<file path="src/rtl/nubus_memctl_pkg.sv">
// ---------------------------------------------------------------------------
// nubus_memctl_pkg
// Shared types and constants for the NuBus / local-processor SRAM controller.
//   state_e : controller FSM states
//   owner_e : which requester owns the access in flight
//   CNT_W   : wait-state down-counter width (covers 0..15 wait states)
// ---------------------------------------------------------------------------
package nubus_memctl_pkg;

  localparam int CNT_W = 4;

  typedef enum logic [1:0] {
    IDLE   = 2'd0,
    ACCESS = 2'd1,
    RESP   = 2'd2,
    RECOV  = 2'd3
  } state_e;

  typedef enum logic {
    OWN_NUB = 1'b0,
    OWN_LOC = 1'b1
  } owner_e;

endpackage

</file>
<file path="src/rtl/nubus_memctl_arb.sv">
// ---------------------------------------------------------------------------
// nubus_memctl_arb
// Two-way grant between the NuBus and local requesters.
// Build option: NUBUS_MEMCTL_RR_EN
//   defined   : round-robin; on a tie the requester not served last wins.
//   undefined : fixed priority, NuBus over local (local may starve).
// Ports:
//   clk_i, rst_n_i   : falling-edge NuBus clock (caller inverts nothing; the
//                      pointer updates on the falling edge), async reset
//   nub_valid_i      : NuBus request pending
//   loc_valid_i      : local request pending
//   take_i           : controller is committing this cycle's grant
//   gnt_any_o        : some requester is pending
//   gnt_owner_o      : winner, meaningful while gnt_any_o
// ---------------------------------------------------------------------------
module nubus_memctl_arb
  import nubus_memctl_pkg::*;
(
  input  logic   clk_i,
  input  logic   rst_n_i,
  input  logic   nub_valid_i,
  input  logic   loc_valid_i,
  input  logic   take_i,
  output logic   gnt_any_o,
  output owner_e gnt_owner_o
);

  assign gnt_any_o = nub_valid_i | loc_valid_i;

`ifdef NUBUS_MEMCTL_RR_EN
  // prio_loc_q holds the preferred side for the next tie: it always points
  // away from whoever was granted last, and resets to prefer NuBus.
  logic prio_loc_q;
  logic prio_loc_d;

  always_comb begin
    gnt_owner_o = OWN_NUB;
    if (nub_valid_i && loc_valid_i) begin
      gnt_owner_o = prio_loc_q ? OWN_LOC : OWN_NUB;
    end else if (loc_valid_i) begin
      gnt_owner_o = OWN_LOC;
    end
  end

  always_comb begin
    prio_loc_d = prio_loc_q;
    if (take_i && gnt_any_o) begin
      prio_loc_d = (gnt_owner_o == OWN_NUB);
    end
  end

  always_ff @(negedge clk_i or negedge rst_n_i) begin
    if (!rst_n_i) begin
      prio_loc_q <= 1'b0;
    end else begin
      prio_loc_q <= prio_loc_d;
    end
  end
`else
  assign gnt_owner_o = nub_valid_i ? OWN_NUB : OWN_LOC;

  // Fixed priority keeps no history.
  logic unused_arb;
  assign unused_arb = ^{clk_i, rst_n_i, take_i};
`endif

endmodule

</file>
<file path="src/rtl/nubus_memctl.sv">
// ---------------------------------------------------------------------------
// nubus_memctl
// Serves the NuBus slave memory port and a local processor port from one
// shared synchronous 32-bit SRAM. Arbitrates, sequences each access with
// WAIT_STATES extra cycles, and returns a one-cycle ready per transfer.
// All registers update on the falling edge of nub_clkn.
// Build option: NUBUS_MEMCTL_RR_EN selects round-robin arbitration
// (see nubus_memctl_arb); undefined gives fixed NuBus-over-local priority.
//
// Ports:
//   nub_clkn, nub_resetn             : NuBus clock, async active-low reset
//   nub_valid/addr/wdata/wstrb       : NuBus request (wstrb == 0 is a read)
//   nub_ready, nub_rdata             : NuBus completion pulse and read data
//   loc_valid/addr/wdata/wstrb       : local processor request
//   loc_ready, loc_rdata             : local completion pulse and read data
//   sram_ce, sram_we, sram_addr,
//   sram_wdata                       : SRAM command (ce one cycle per access)
//   sram_rdata                       : SRAM read data, valid one cycle
//                                      after a read ce
//
// state  | meaning
// -------+-----------------------------------------------------------------
// IDLE   | no access; grant on the next edge if anyone is valid
// ACCESS | SRAM access in flight; ce in first cycle, counter runs to 0
// RESP   | owner's ready high for this single cycle
// RECOV  | one dead cycle so a requester can drop valid after ready;
//        | the grant decision is taken on the edge that leaves RECOV
// ---------------------------------------------------------------------------
module nubus_memctl
  import nubus_memctl_pkg::*;
#(
  parameter int ADDR_BITS   = 16,
  parameter int WAIT_STATES = 1
) (
  input  logic                 nub_clkn,
  input  logic                 nub_resetn,

  input  logic                 nub_valid,
  input  logic [31:0]          nub_addr,
  input  logic [31:0]          nub_wdata,
  input  logic [3:0]           nub_wstrb,
  output logic                 nub_ready,
  output logic [31:0]          nub_rdata,

  input  logic                 loc_valid,
  input  logic [31:0]          loc_addr,
  input  logic [31:0]          loc_wdata,
  input  logic [3:0]           loc_wstrb,
  output logic                 loc_ready,
  output logic [31:0]          loc_rdata,

  output logic                 sram_ce,
  output logic [3:0]           sram_we,
  output logic [ADDR_BITS-1:0] sram_addr,
  output logic [31:0]          sram_wdata,
  input  logic [31:0]          sram_rdata
);

  localparam logic [CNT_W-1:0] WS_LOAD = CNT_W'(WAIT_STATES);

  state_e                state_q, state_d;
  owner_e                owner_q, owner_d;
  logic [CNT_W-1:0]      cnt_q, cnt_d;
  logic                  ce_q, ce_d;
  logic [3:0]            we_q, we_d;
  logic [ADDR_BITS-1:0]  addr_q, addr_d;
  logic [31:0]           wdata_q, wdata_d;
  logic [31:0]           nub_rdata_q, nub_rdata_d;
  logic [31:0]           loc_rdata_q, loc_rdata_d;
  logic                  nub_ready_q, nub_ready_d;
  logic                  loc_ready_q, loc_ready_d;

  logic                  take;
  logic                  gnt_any;
  owner_e                gnt_owner;
  logic [31:0]           sel_addr;
  logic [31:0]           sel_wdata;
  logic [3:0]            sel_wstrb;

  nubus_memctl_arb u_arb (
    .clk_i       (nub_clkn),
    .rst_n_i     (nub_resetn),
    .nub_valid_i (nub_valid),
    .loc_valid_i (loc_valid),
    .take_i      (take),
    .gnt_any_o   (gnt_any),
    .gnt_owner_o (gnt_owner)
  );

  assign sel_addr  = (gnt_owner == OWN_LOC) ? loc_addr  : nub_addr;
  assign sel_wdata = (gnt_owner == OWN_LOC) ? loc_wdata : nub_wdata;
  assign sel_wstrb = (gnt_owner == OWN_LOC) ? loc_wstrb : nub_wstrb;

  // Byte-lane and aliased high address bits are intentionally ignored.
  logic unused_addr;
  assign unused_addr = ^{sel_addr[31:ADDR_BITS+2], sel_addr[1:0]};

  always_comb begin
    state_d     = state_q;
    owner_d     = owner_q;
    cnt_d       = cnt_q;
    ce_d        = 1'b0;
    we_d        = we_q;
    addr_d      = addr_q;
    wdata_d     = wdata_q;
    nub_rdata_d = nub_rdata_q;
    loc_rdata_d = loc_rdata_q;
    nub_ready_d = 1'b0;
    loc_ready_d = 1'b0;
    take        = 1'b0;

    case (state_q)
      // Leaving RECOV grants directly so back-to-back accesses cost
      // WAIT_STATES+3 cycles; valid is sampled after the dead cycle.
      IDLE, RECOV: begin
        state_d = IDLE;
        if (gnt_any) begin
          take    = 1'b1;
          state_d = ACCESS;
          owner_d = gnt_owner;
          addr_d  = sel_addr[ADDR_BITS+1:2];
          wdata_d = sel_wdata;
          we_d    = sel_wstrb;
          ce_d    = 1'b1;
          cnt_d   = WS_LOAD;
        end
      end

      ACCESS: begin
        if (cnt_q == '0) begin
          state_d = RESP;
          if (owner_q == OWN_NUB) begin
            nub_ready_d = 1'b1;
            if (we_q == 4'h0) nub_rdata_d = sram_rdata;
          end else begin
            loc_ready_d = 1'b1;
            if (we_q == 4'h0) loc_rdata_d = sram_rdata;
          end
        end else begin
          cnt_d = cnt_q - CNT_W'(1);
        end
      end

      RESP: begin
        state_d = RECOV;
      end

      default: begin
        state_d = IDLE;
      end
    endcase
  end

  always_ff @(negedge nub_clkn or negedge nub_resetn) begin
    if (!nub_resetn) begin
      state_q     <= IDLE;
      owner_q     <= OWN_NUB;
      cnt_q       <= '0;
      ce_q        <= 1'b0;
      we_q        <= 4'h0;
      addr_q      <= '0;
      wdata_q     <= '0;
      nub_rdata_q <= '0;
      loc_rdata_q <= '0;
      nub_ready_q <= 1'b0;
      loc_ready_q <= 1'b0;
    end else begin
      state_q     <= state_d;
      owner_q     <= owner_d;
      cnt_q       <= cnt_d;
      ce_q        <= ce_d;
      we_q        <= we_d;
      addr_q      <= addr_d;
      wdata_q     <= wdata_d;
      nub_rdata_q <= nub_rdata_d;
      loc_rdata_q <= loc_rdata_d;
      nub_ready_q <= nub_ready_d;
      loc_ready_q <= loc_ready_d;
    end
  end

  assign sram_ce    = ce_q;
  assign sram_we    = we_q;
  assign sram_addr  = addr_q;
  assign sram_wdata = wdata_q;
  assign nub_ready  = nub_ready_q;
  assign loc_ready  = loc_ready_q;
  assign nub_rdata  = nub_rdata_q;
  assign loc_rdata  = loc_rdata_q;

endmodule

</file>
<file path="config.mk">
export PLATFORM = asap7
export DESIGN_NAME = nubus_memctl
export DESIGN_NICKNAME = d
export VERILOG_FILES = /design/src/rtl/nubus_memctl_pkg.sv /design/src/rtl/nubus_memctl_arb.sv /design/src/rtl/nubus_memctl.sv
export SDC_FILE = /design/constraint.sdc
export NUM_CORES = 1
export LEC_CHECK = 0
export ABC_AREA = 1
export CORE_ASPECT_RATIO = 0.8
export CORE_MARGIN = 3
export CORE_UTILIZATION = 40
export CORNER = TC
export DETAILED_ROUTE_END_ITERATION = 10
export DONT_BUFFER_PORTS = 1
export GPL_TIMING_DRIVEN = 0
export PLACE_DENSITY_LB_ADDON = 0.15
export SLEW_MARGIN = 20
export SYNTH_ARGS = -nofsm -noshare
export SYNTH_HDL_FRONTEND = slang
export SYNTH_SLANG_ARGS = --single-unit
</file>
<file path="constraint.sdc">
# times in ps, capacitances in fF
create_clock -name nub_clkn -period 235 [get_ports nub_clkn]
set_input_delay 11.75 -clock nub_clkn [delete_from_list [all_inputs] [get_ports nub_clkn]]
set_output_delay 11.75 -clock nub_clkn [all_outputs]
set_load 10 [all_outputs]
</file>
==> Word-level counts from Yosys, hierarchy flattened <==
Cells that the tools add are included.
{ "word_totals": {"ff_bits": 126, "in_bits": 172, "out_inout_bits": 119, "elab_cells": 47} }
{ "op_classes": {"add_sub_neg": 1, "eq_ne": 6, "muxes": 18, "n_bitwise": 2, "reduce_logical": 9} }
{ "op_table": {"columns": ["operator", "count"], "rows": [
  ["$mux W32", 1],
  ["$mux W18", 1],
  ["$mux W4", 3],
  ["$mux W1", 10],
  ["$logic_not A4 Y1", 2],
  ["$pmux W4 S2", 1],
  ["$reduce_and A4 Y1", 2],
  ["$ne A2 B2 Y1 const B", 3],
  ["$pmux W2 S3", 1],
  ["$eq A2 B2 Y1 const B", 2],
  ["$sub A4 B1 Y4 const B", 1],
  ["$reduce_and A3 Y1", 1],
  ["$eq A2 B1 Y1 const B", 1],
  ["$logic_not A2 Y1", 1],
  ["$mux W2", 1],
  ["$reduce_and A2 Y1", 1],
  ["$reduce_bool A2 Y1", 1],
  ["$reduce_or A2 Y1", 1],
  ["$not A1 Y1", 1],
  ["$or A1 B1 Y1", 1]
]} }

==> Depth between registers and ports, before layout <==
Gate-level depths: netlist of run 1.
{ "depth": {"ltp_word": 4, "ltp_mapped": 7, "ltp_nobuf": 6} }

==> Modules after synthesis <==
A second synthesis of run 1 with hierarchy kept.
{ "unflattened": {"hier_cells": 807, "area_unflattened_um2": 109.190} }
{ "by_module_without_submodules": {"columns": ["module", "n_inst", "cells_each", "area_each_um2", "seq_area_each_um2"], "rows": [
  ["nubus_memctl", 1, 804, 108.913, 47.764],
  ["nubus_memctl_arb", 1, 3, 0.277, 0.000]
]} }

==> summary.txt, run 1 <==
Layout
  • Diodes inserted: 0
  • Commonest non-fill, non-tap cells in the layout: INVx1, DFFASRHQNx1, TIEHIx1, INVx3, NAND2x1
  • Commonest non-fill, non-tap cell in the layout: INVx1
  • # nets final: 1318
  • Share of cells above drive strength 1: 0.455
  • FILL cells: 1413
  • Synth-to-layout area growth: 47.5%
  • Final core occ: 0.604

Power and ir drop
  • PwrDens: 38400 mW/mm2
  • VDD IR-drop max: 11.6 mV
  • Leakage: 0.144 uW

Floorplanning
  • Die Y: 20.6 um
  • Total die area: 501 um2
  • Initial Utilization: 0.409
  • Core Region: 261 um2
  • Rows: 53
  • Io pins: 291
  • Die width: 24.3 um

Timing
  • Fin. max-slew vios: 0
  • Final hold viol count: 0
  • Clock skew: 6.68 ps
  • Slew HR: 0.352
  • Final worst slack: -93.3 ps
  • Setup tns final: -12351 ps
  • Worst-Margin Slew: 208 ps
  • Min Hold Slack: 22.6 ps
  • Unrepaired setup endpoints after global routing: yes
  • Final setup vio count: 236

Critical path
  • RR Endpoint: loc_rdata[19]$_DFFE_NN0P_
  • R2r setup slk: -32 ps
  • Worst EP required: 223 ps
  • Arrival @ worst endpoint: 317 ps
  • Worst setup path end: sram_we[2]
  • Critical Setup Path Class: register to output pin
  • Crit path buffers/inverters: 1
  • Worst path cell trace: INVx3
  • R2R cell count: 9
  • Max stage delay on crit path: 71 ps
  • Critical Path Slowest Stage Cell: DFFASRHQNx1
  • Worst path top cell family by delay: flip-flops
  • CP Depth: 1
  • CP Launch Type: register
  • Setup crit end kind: output pin
  • Reg2Reg Launch Point: sram_we[2]$_DFFE_NN0P_
  • Crit path max fanout: 2
  • Worst Setup SP: sram_we[2]$_DFFE_NN0P_

Clock tree
  • CTS tree: built
  • Cts bufs inserted: 17
  • Clock Latency Late Sink: 95 ps
  • H-Tree Depth: 4
  • CTS max path bufs: 2
  • CTS Hold Bufs: 0
  • Clock sinks: 126
  • Root buf cell: BUFx4
  • Worst-path clk slew: 9 ps

Yosys
  • Syn Inst Count: 753
  • Synth top area share: 0.447
  • Synth area leader: DFFASRHQNx1
  • Synthesized area: 107 um2
  • Synthesized area per cell: 0.142 um2
  • Distinct cells, synth: 24
  • Ys Warns: 1
  • Sequential share of the synthesized area: 0.447
  • Top post-synthesis cells by area: DFFASRHQNx1, NAND2x1, NAND3x1, OAI21x1, INVx1
  • Yosys reg bits: 126

Min path
  • Worst hold-check path type: primary input to async pin

Drt
  • Drt first pass iters: 4
  • Vias: 8186
  • DRC errors left: 0
  • DRT antenna net count: 0
  • DR iter-0 viols: 157
  • Vias per inst: 6.48
  • Post-DR wirelength/cell: 2.63 um
  • Routed Wire Length: 3.32 mm

Global route
  • Global-route wire length before repair: 4.72 mm
  • GRT Total Usage: 0.0783
  • Congestion Overflow GR: 0
  • Vias in the first global route: 7928
  • Largest net degree at the start of global routing: 127

Run status
  • Failing checks: negative setup slack
  • Outcome: finished, violations left

Run
  • Max-cap violations: 0

Place
  • Number of port buffers: 0
  • GP Congestion: 0.545
  • DPL Wire Length: 2.36 mm
==> area by class of cell <==
| cell class | count | area, um2 | share of cell area |
|---|---|---|---|
| sequential | 126 | 47.8 | 0.303 |
| tap | 106 | 3.09 | 0.0196 |
| multi-input combinational | 447 | 57.4 | 0.364 |
| buffer | 49 | 8.63 | 0.0547 |
| inverter | 129 | 9.26 | 0.0587 |
| clock inverter | 134 | 6.07 | 0.0385 |
| clock buffer | 22 | 4.62 | 0.0293 |
| tie | 126 | 5.51 | 0.0349 |
| timing repair buffer | 124 | 15.4 | 0.0975 |
==> through the flow <==
step           setup WS, ps  instance area [um2]  instances  total power, uW
2_1_floorplan         -41.1                  123        878             4100
3_3_place_gp          -62.1                  126        984             4360
3_5_place_dp          -60.7                  126        984             4370
4_1_cts               -97.6                  155       1248             5920
5_1_grt                -103                  158       1263             6270
6_report              -93.3                  158       1263             6050
==> state kept, by name, summed over array words and instances (netlist names) <==
register,flops
nub_ready,1
state_q,2
loc_rdata,32
sram_we,4
sram_ce,1
cnt_q,4
nub_rdata,32
loc_ready,1
owner_q,1
sram_wdata,32
sram_addr,16
==> kinds of logic after synthesis <==
| group | synth area share |
|---|---|
| other | 0.000409 |
| XOR/XNOR | 0.00300 |
| AND/OR/NAND/NOR | 0.270 |
| buffers and inverters | 0.104 |
| AO/OA/AOI/OAI | 0.176 |
| flip-flops | 0.447 |
==> worst min-delay path by stage <==
stage	to	depth (start not counted)	startpoint
after floorplan	sram_addr[0]$_DFFE_NN0P_	2	sram_addr[0]$_DFFE_NN0P_
after global placement	sram_wdata[30]$_DFFE_NN0P_	2	sram_wdata[30]$_DFFE_NN0P_
after detailed placement	sram_wdata[0]$_DFFE_NN0P_	2	sram_wdata[0]$_DFFE_NN0P_
after CTS	sram_wdata[20]$_DFFE_NN0P_	0	nub_resetn
after global routing	sram_wdata[22]$_DFFE_NN0P_	0	nub_resetn
final	sram_wdata[20]$_DFFE_NN0P_	0	nub_resetn
==> per-layer routing <==
layer,up-vias,global-route usage,routed length [um]
M5,12,0.0574,375
M1,2950,-,-
M3,643,0.120,1280
M6,2,0,0
M7,-,0,0
M2,4313,0.147,1090
M4,266,0.0724,568
==> cell usage after synthesis <==
cell type	number
INVx1	128
DFFASRHQNx1	126
NAND2x1	124
OAI21x1	68
NAND3x1	67
AND2x2	54
OA21x2	54
AO21x1	52
BUFx3	21
BUFx2	16
NAND2x2	7
NOR2x1	7
BUFx12f	6
BUFx4f	6
AOI21x1	5
INVx2	2
NOR2x2	2
NOR3x1	2
AO211x2	1
BUFx6f	1
NOR3x2	1
TIEHIx1	1
XNOR2x2	1
XOR2x2	1
==> repair_timing <==
action | in CTS | in global routing
gates resized for setup | 318 | 44
setup endpoints to repair | 239 | 241
pin swaps | 62 | 36
setup buffers | 84 | 21
cloned | 25 | 3
==> power by group <==
part | internal, uW | leakage [uW] | switching, uW
Combinational | 1270 | 0.109 | 2390
Clock | 514 | 0.0108 | 442
Sequential | 1150 | 0.0245 | 276
No activity file was read; power rests on OpenSTA's default activity.
==> run 2, diff against run 1 <==
--- a/config.mk
+++ b/config.mk
@@ -13,8 +13,11 @@
 export DETAILED_ROUTE_END_ITERATION = 10
 export DONT_BUFFER_PORTS = 1
 export GPL_TIMING_DRIVEN = 0
+export MAX_ROUTING_LAYER = M5
 export PLACE_DENSITY_LB_ADDON = 0.15
 export SLEW_MARGIN = 20
 export SYNTH_ARGS = -nofsm -noshare
 export SYNTH_HDL_FRONTEND = slang
+export SYNTH_HIERARCHICAL = 1
+export SYNTH_MINIMUM_KEEP_SIZE = 0
 export SYNTH_SLANG_ARGS = --single-unit
==> constraint.sdc (replaced) <==
# times in ps, capacitances in fF
create_clock -name nub_clkn -period 340 [get_ports nub_clkn]
set_input_delay 17 -clock nub_clkn [delete_from_list [all_inputs] [get_ports nub_clkn]]
set_output_delay 17 -clock nub_clkn [all_outputs]
set_load 10 [all_outputs]
==> summary.txt, run 2 <==
Floorplanning
  • Initial Utilization: 0.414
  • Die width: 24.5 um
  • Die Y: 20.8 um
  • Total die area: 508 um2
  • Rows: 53
  • Io pins: 291
  • Core Region: 264 um2

Critical path
  • Worst Setup SP: sram_we[3]$_DFFE_NN0P_
  • Setup crit end kind: output pin
  • Max stage delay on crit path: 68 ps
  • Worst path top cell family by delay: flip-flops
  • Worst path cell trace: INVx3
  • Critical Path Slowest Stage Cell: DFFASRHQNx1
  • R2R cell count: 8
  • R2r setup slk: 56 ps
  • Crit path max fanout: 2
  • CP Launch Type: register
  • Critical Setup Path Class: register to output pin
  • RR Endpoint: loc_rdata[3]$_DFFE_NN0P_
  • Worst EP required: 323 ps
  • Crit path buffers/inverters: 1
  • Reg2Reg Launch Point: sram_we[0]$_DFFE_NN0P_
  • Arrival @ worst endpoint: 366 ps

Layout
  • Commonest non-fill, non-tap cell in the layout: INVx1
  • Diodes inserted: 0
  • # nets final: 1252
  • Final Instance Area: 134 um2
  • Share of cells above drive strength 1: 0.299
  • Final core occ: 0.507
  • Commonest non-fill, non-tap cells in the layout: INVx1, NAND2x1, DFFASRHQNx1, TIEHIx1, INVx3
  • Synth-to-layout area growth: 22.4%

Yosys
  • Yosys reg bits: 126
  • Top-count cell post-synth: INVx1
  • Async S/R FF share, synth: 1.00
  • Distinct cells, synth: 23
  • Synth area leader: DFFASRHQNx1
  • Ys Warns: 33
  • Synthesized area: 109 um2
  • Top post-synthesis cells by area: DFFASRHQNx1, NAND2x1, OA21x2, NAND3x1, OAI21x1
  • Synthesized area per cell: 0.135 um2
  • Sequential share of the synthesized area: 0.437
  • Syn Inst Count: 807
  • Top FF cell, synth: DFFASRHQNx1
  • Synth top cells by count: INVx1, NAND2x1, DFFASRHQNx1
  • Synth top area share: 0.437

Clock tree
  • Root buf cell: BUFx4
  • CTS max path bufs: 2
  • Cts bufs inserted: 17
  • CTS tree: built
  • Worst-path clk slew: 10 ps
  • Clock sinks: 126
  • H-Tree Depth: 4
  • Clock Latency Late Sink: 94 ps

Power and ir drop
  • Cell internal pwr: 1540 uW
  • Reg power frac: 0.270
  • Leakage: 0.0969 uW
  • VDD IR-drop max: 6.18 mV
  • Switch Pwr: 1820 uW
  • Clock network power share: 0.201
  • PwrDens: 25200 mW/mm2
  • Switching share of power: 0.541
  • Comb pwr share: 0.529

Place
  • GP Congestion: 0.587
  • Number of port buffers: 0
  • DPL Wire Length: 2.40 mm
  • Post-DP Area: 118 um2

Drt
  • DR iter-0 viols: 125
  • Post-DR wirelength/cell: 2.53 um
  • DRC errors left: 0
  • Vias: 7644
  • Vias per inst: 6.38
  • Drt first pass iters: 3
  • DRT antenna net count: 0
  • Routed Wire Length: 3.03 mm

Timing
  • Fin. max-slew vios: 0
  • Slew HR: 0.418
  • Final hold viol count: 0
  • Setup tns final: -4124 ps
  • Unrepaired setup endpoints after global routing: yes
  • Worst-Margin Slew: 186 ps
  • Min Hold Slack: 72.7 ps
  • Final worst slack: -42.7 ps
  • Clock skew: 6.67 ps
  • Final setup vio count: 119

Global route
  • GRT Total Usage: 0.0921
  • Global-route wire length before repair: 4.35 mm
  • Congestion Overflow GR: 0
  • Largest net degree at the start of global routing: 127
  • Vias in the first global route: 7425

Min path
  • Worst hold-check path type: primary input to async pin

Run
  • Max-cap violations: 0

Run status
  • Failing checks: negative setup slack
  • Outcome: finished, violations left
[run 2: changes by cell type after synthesis, sizes merged, moves of 52 or more]
cell / before / now
AO21: 52 / 0
AND2: 54 / 2
OA21: 54 / 106
INV: 130 / 183
NAND2: 131 / 183
[run 2: metal layers]
layer	up-vias	global-route usage	wire length (um)
M1	2866	-	-
M2	3948	0.123	942
M3	625	0.113	1180
M4	205	0.0811	642
M5	0	0.0402	259
M6	0	-	0
M7	-	-	0
[run 2: worst max path at each step]
stage | end | slack (ps) | cells past startpoint
5_1_grt | sram_we[0] | -55 | 1
4_1_cts | sram_we[0] | -48 | 1
3_3_place_gp | sram_wdata[20]$_DFFE_NN0P_ | -26 | 7
6_report | sram_we[3] | -43 | 1
3_5_place_dp | sram_addr[6]$_DFFE_NN0P_ | -28 | 7
2_1_floorplan | sram_we[1]$_DFFE_NN0P_ | -5 | 7
[run 2: cell type report]
class | count | area (um2)
tie cells | 126 | 5.51
flip-flops and latches | 126 | 47.8
repair buffers | 4 | 0.350
clock buffers | 20 | 4.21
plain buffers | 51 | 5.02
inverters | 182 | 11.5
clock inverters | 137 | 7.54
well taps | 106 | 3.09
fillers | 1522 | 130
multi-input cells | 446 | 48.6
[run 2: kinds of logic after synthesis]
| family | share of synthesized area |
|---|---|
| simple gates | 0.264 |
| buf+inv | 0.117 |
| compound gates | 0.179 |
| flops | 0.437 |
| xor+xnor | 0.00294 |
| other cells | 0.000401 |
[run 2: what timing repair did]
action	4_1_cts	5_1_grt
hold endpoints to repair	0	0
hold buffers	0	0
resized for setup	238	0
setup buffers	3	1
setup endpoints to repair	119	119
[run 2: power by group through the flow]
| stage | logic (uW) | registers, uW | clock network, uW |
|---|---|---|---|
| after floorplan | 1600 | 824 | 84.8 |
| after global placement | 1760 | 829 | 84.8 |
| after detailed placement | 1760 | 831 | 84.8 |
| after CTS | 1810 | 908 | 682 |
| after global routing | 1860 | 916 | 727 |
| final | 1780 | 907 | 676 |
[run 2: stage by stage]
step                power, uW  cells  worst slack, ps
floorplan                2510    932            -4.91
global placement         2670   1038            -26.4
detailed placement       2680   1038            -28.5
CTS                      3400   1197            -48.3
global route             3500   1198            -54.7
finish                   3360   1198            -42.7
==> run 3, diff against run 2 <==
--- a/config.mk
+++ b/config.mk
@@ -15,6 +15,7 @@
 export GPL_TIMING_DRIVEN = 0
 export MAX_ROUTING_LAYER = M5
 export PLACE_DENSITY_LB_ADDON = 0.15
+export REMOVE_ABC_BUFFERS = 1
 export SLEW_MARGIN = 20
 export SYNTH_ARGS = -nofsm -noshare
 export SYNTH_HDL_FRONTEND = slang
==> summary.txt, run 3 (same netlist as run 2, synthesis figures left out) <==
Critical path
  • Worst path cell trace: INVx3
  • Worst EP required: 323 ps
  • Crit path max fanout: 2
  • CP Depth: 1
  • Arrival @ worst endpoint: 363 ps
  • Worst Setup SP: sram_we[3]$_DFFE_NN0P_
  • Critical Path Slowest Stage Cell: DFFASRHQNx1
  • Worst setup path end: sram_we[3]
  • Worst path top cell family by delay: flip-flops
  • R2R cell count: 7
  • Reg2Reg Launch Point: owner_q$_DFFE_NN0P_
  • Critical Setup Path Class: register to output pin
  • R2r setup slk: 20 ps
  • CP Launch Type: register
  • RR Endpoint: nub_rdata[3]$_DFFE_NN0P_
  • Crit path buffers/inverters: 1
  • Setup crit end kind: output pin
  • Max stage delay on crit path: 67 ps

Drt
  • Drt first pass iters: 4
  • DRT antenna net count: 0
  • Vias: 7594
  • Vias per inst: 6.45
  • Routed Wire Length: 2.92 mm
  • Post-DR wirelength/cell: 2.48 um
  • DR iter-0 viols: 137
  • DRC errors left: 0

Timing
  • Final setup vio count: 119
  • Unrepaired setup endpoints after global routing: yes
  • Clock skew: 6.37 ps
  • Final worst slack: -39.9 ps
  • Worst-Margin Slew: 246 ps
  • Final hold viol count: 0
  • Min Hold Slack: 68.7 ps
  • Fin. max-slew vios: 0
  • Slew HR: 0.231

Power and ir drop
  • Reg power frac: 0.259
  • Switch Pwr: 1830 uW
  • Cell internal pwr: 1720 uW
  • Switching share of power: 0.516
  • Clock network power share: 0.231
  • VDD IR-drop max: 6.54 mV
  • Leakage: 0.104 uW
  • PwrDens: 26000 mW/mm2
  • Comb pwr share: 0.510

Floorplanning
  • Total die area: 508 um2
  • Die Y: 20.8 um
  • Die width: 24.5 um
  • Core Region: 264 um2
  • Io pins: 291
  • Initial Utilization: 0.414
  • Rows: 53

Clock tree
  • Root buf cell: BUFx4
  • CTS tree: built
  • Cts bufs inserted: 17
  • CTS max path bufs: 2
  • Worst-path clk slew: 11 ps
  • Clock Latency Late Sink: 94 ps
  • H-Tree Depth: 4
  • Clock sinks: 126

Layout
  • Synth-to-layout area growth: 25.2%
  • Final Instance Area: 137 um2
  • Diodes inserted: 0
  • Final core occ: 0.519
  • # nets final: 1231
  • Footprint of the multi-input gates: 49.0 um2
  • Register area: 47.8 um2
  • Share of cells above drive strength 1: 0.286
  • Commonest non-fill, non-tap cell in the layout: INVx1
  • FILL cells: 1479
  • Commonest non-fill, non-tap cells in the layout: INVx1, NAND2x1, DFFASRHQNx1, TIEHIx1, INVx3

Run status
  • Outcome: finished, violations left
  • Failing checks: negative setup slack

Place
  • DPL Wire Length: 2.19 mm
  • Number of port buffers: 0
  • Post-DP Area: 118 um2
  • GP Congestion: 0.555

Run
  • Max-cap violations: 0

Global route
  • Vias in the first global route: 7188
  • GRT Total Usage: 0.0879
  • Congestion Overflow GR: 0
  • Largest net degree at the start of global routing: 127
  • Global-route wire length before repair: 4.21 mm

Min path
  • Worst hold-check path type: primary input to async pin
-- run 3: cell types whose count changed in the layout (fill, tap and decap cells not counted), moves of 4 or more --
cell,delta
BUFx6f,+11
INVx5,-4
BUFx3,-15
BUFx2,-14
BUFx24,+5
BUFx16f,+6
BUFx4f,-14
-- run 3: per-stage QoR --
stage | setup TNS, ps | setup slack (ps) | total power, uW | std cells
floorplan | -25415 | -285 | 2460 | 881
global placement | -33786 | -334 | 2590 | 987
detailed placement | -9420 | -202 | 2700 | 1012
CTS | -4456 | -45.0 | 3580 | 1175
global route | -5230 | -51.3 | 3690 | 1178
finish | -4109 | -39.9 | 3550 | 1178
-- run 3: worst min path at each step --
stage                                endpoint  slack (ps)  depth (start not counted)
finish              nub_rdata[21]$_DFFE_NN0P_          69                          0
floorplan                cnt_q[0]$_DFFE_NN0P_          83                          1
detailed placement       cnt_q[0]$_DFFE_NN0P_          89                          1
global route        nub_rdata[21]$_DFFE_NN0P_          64                          0
CTS                 nub_rdata[21]$_DFFE_NN0P_          72                          0
global placement         cnt_q[0]$_DFFE_NN0P_          89                          1
-- run 3: area by class of cell --
cell class / instances / share of cell area
Multi-Input combinational cell: 448 / 0.359
Clock buffer: 25 / 0.0468
Sequential cell: 126 / 0.349
Clock inverter: 133 / 0.0536
Timing Repair Buffer: 31 / 0.0399
Tie cell: 126 / 0.0403
Tap cell: 106 / 0.0226
Timing Repair inverter: 1 / 0.000853
Inverter: 182 / 0.0876
-- run 3: what timing repair did --
item                                    4_1_cts  5_1_grt
pin swaps                                     3        1
endpoints found under the setup margin      213      140
gates resized for setup                     255        2
cloned                                        2        1
setup buffers                                 4        2
hold buffers                                  0        0
-- run 3: power groups by stage --
| stage | combinational, uW | sequential (uW) | clock [uW] |
|---|---|---|---|
| floorplan | 1550 | 832 | 84.8 |
| global placement | 1670 | 838 | 84.8 |
| detailed placement | 1780 | 839 | 84.8 |
| CTS | 1840 | 920 | 824 |
| global route | 1890 | 930 | 871 |
| finish | 1810 | 920 | 818 |
-- run 3: routing by layer --
metal,global-route usage,wire [um]
M2,0.123,963
M6,-,0
M5,0.0416,254
M3,0.103,1100
M4,0.0745,600
M7,-,0
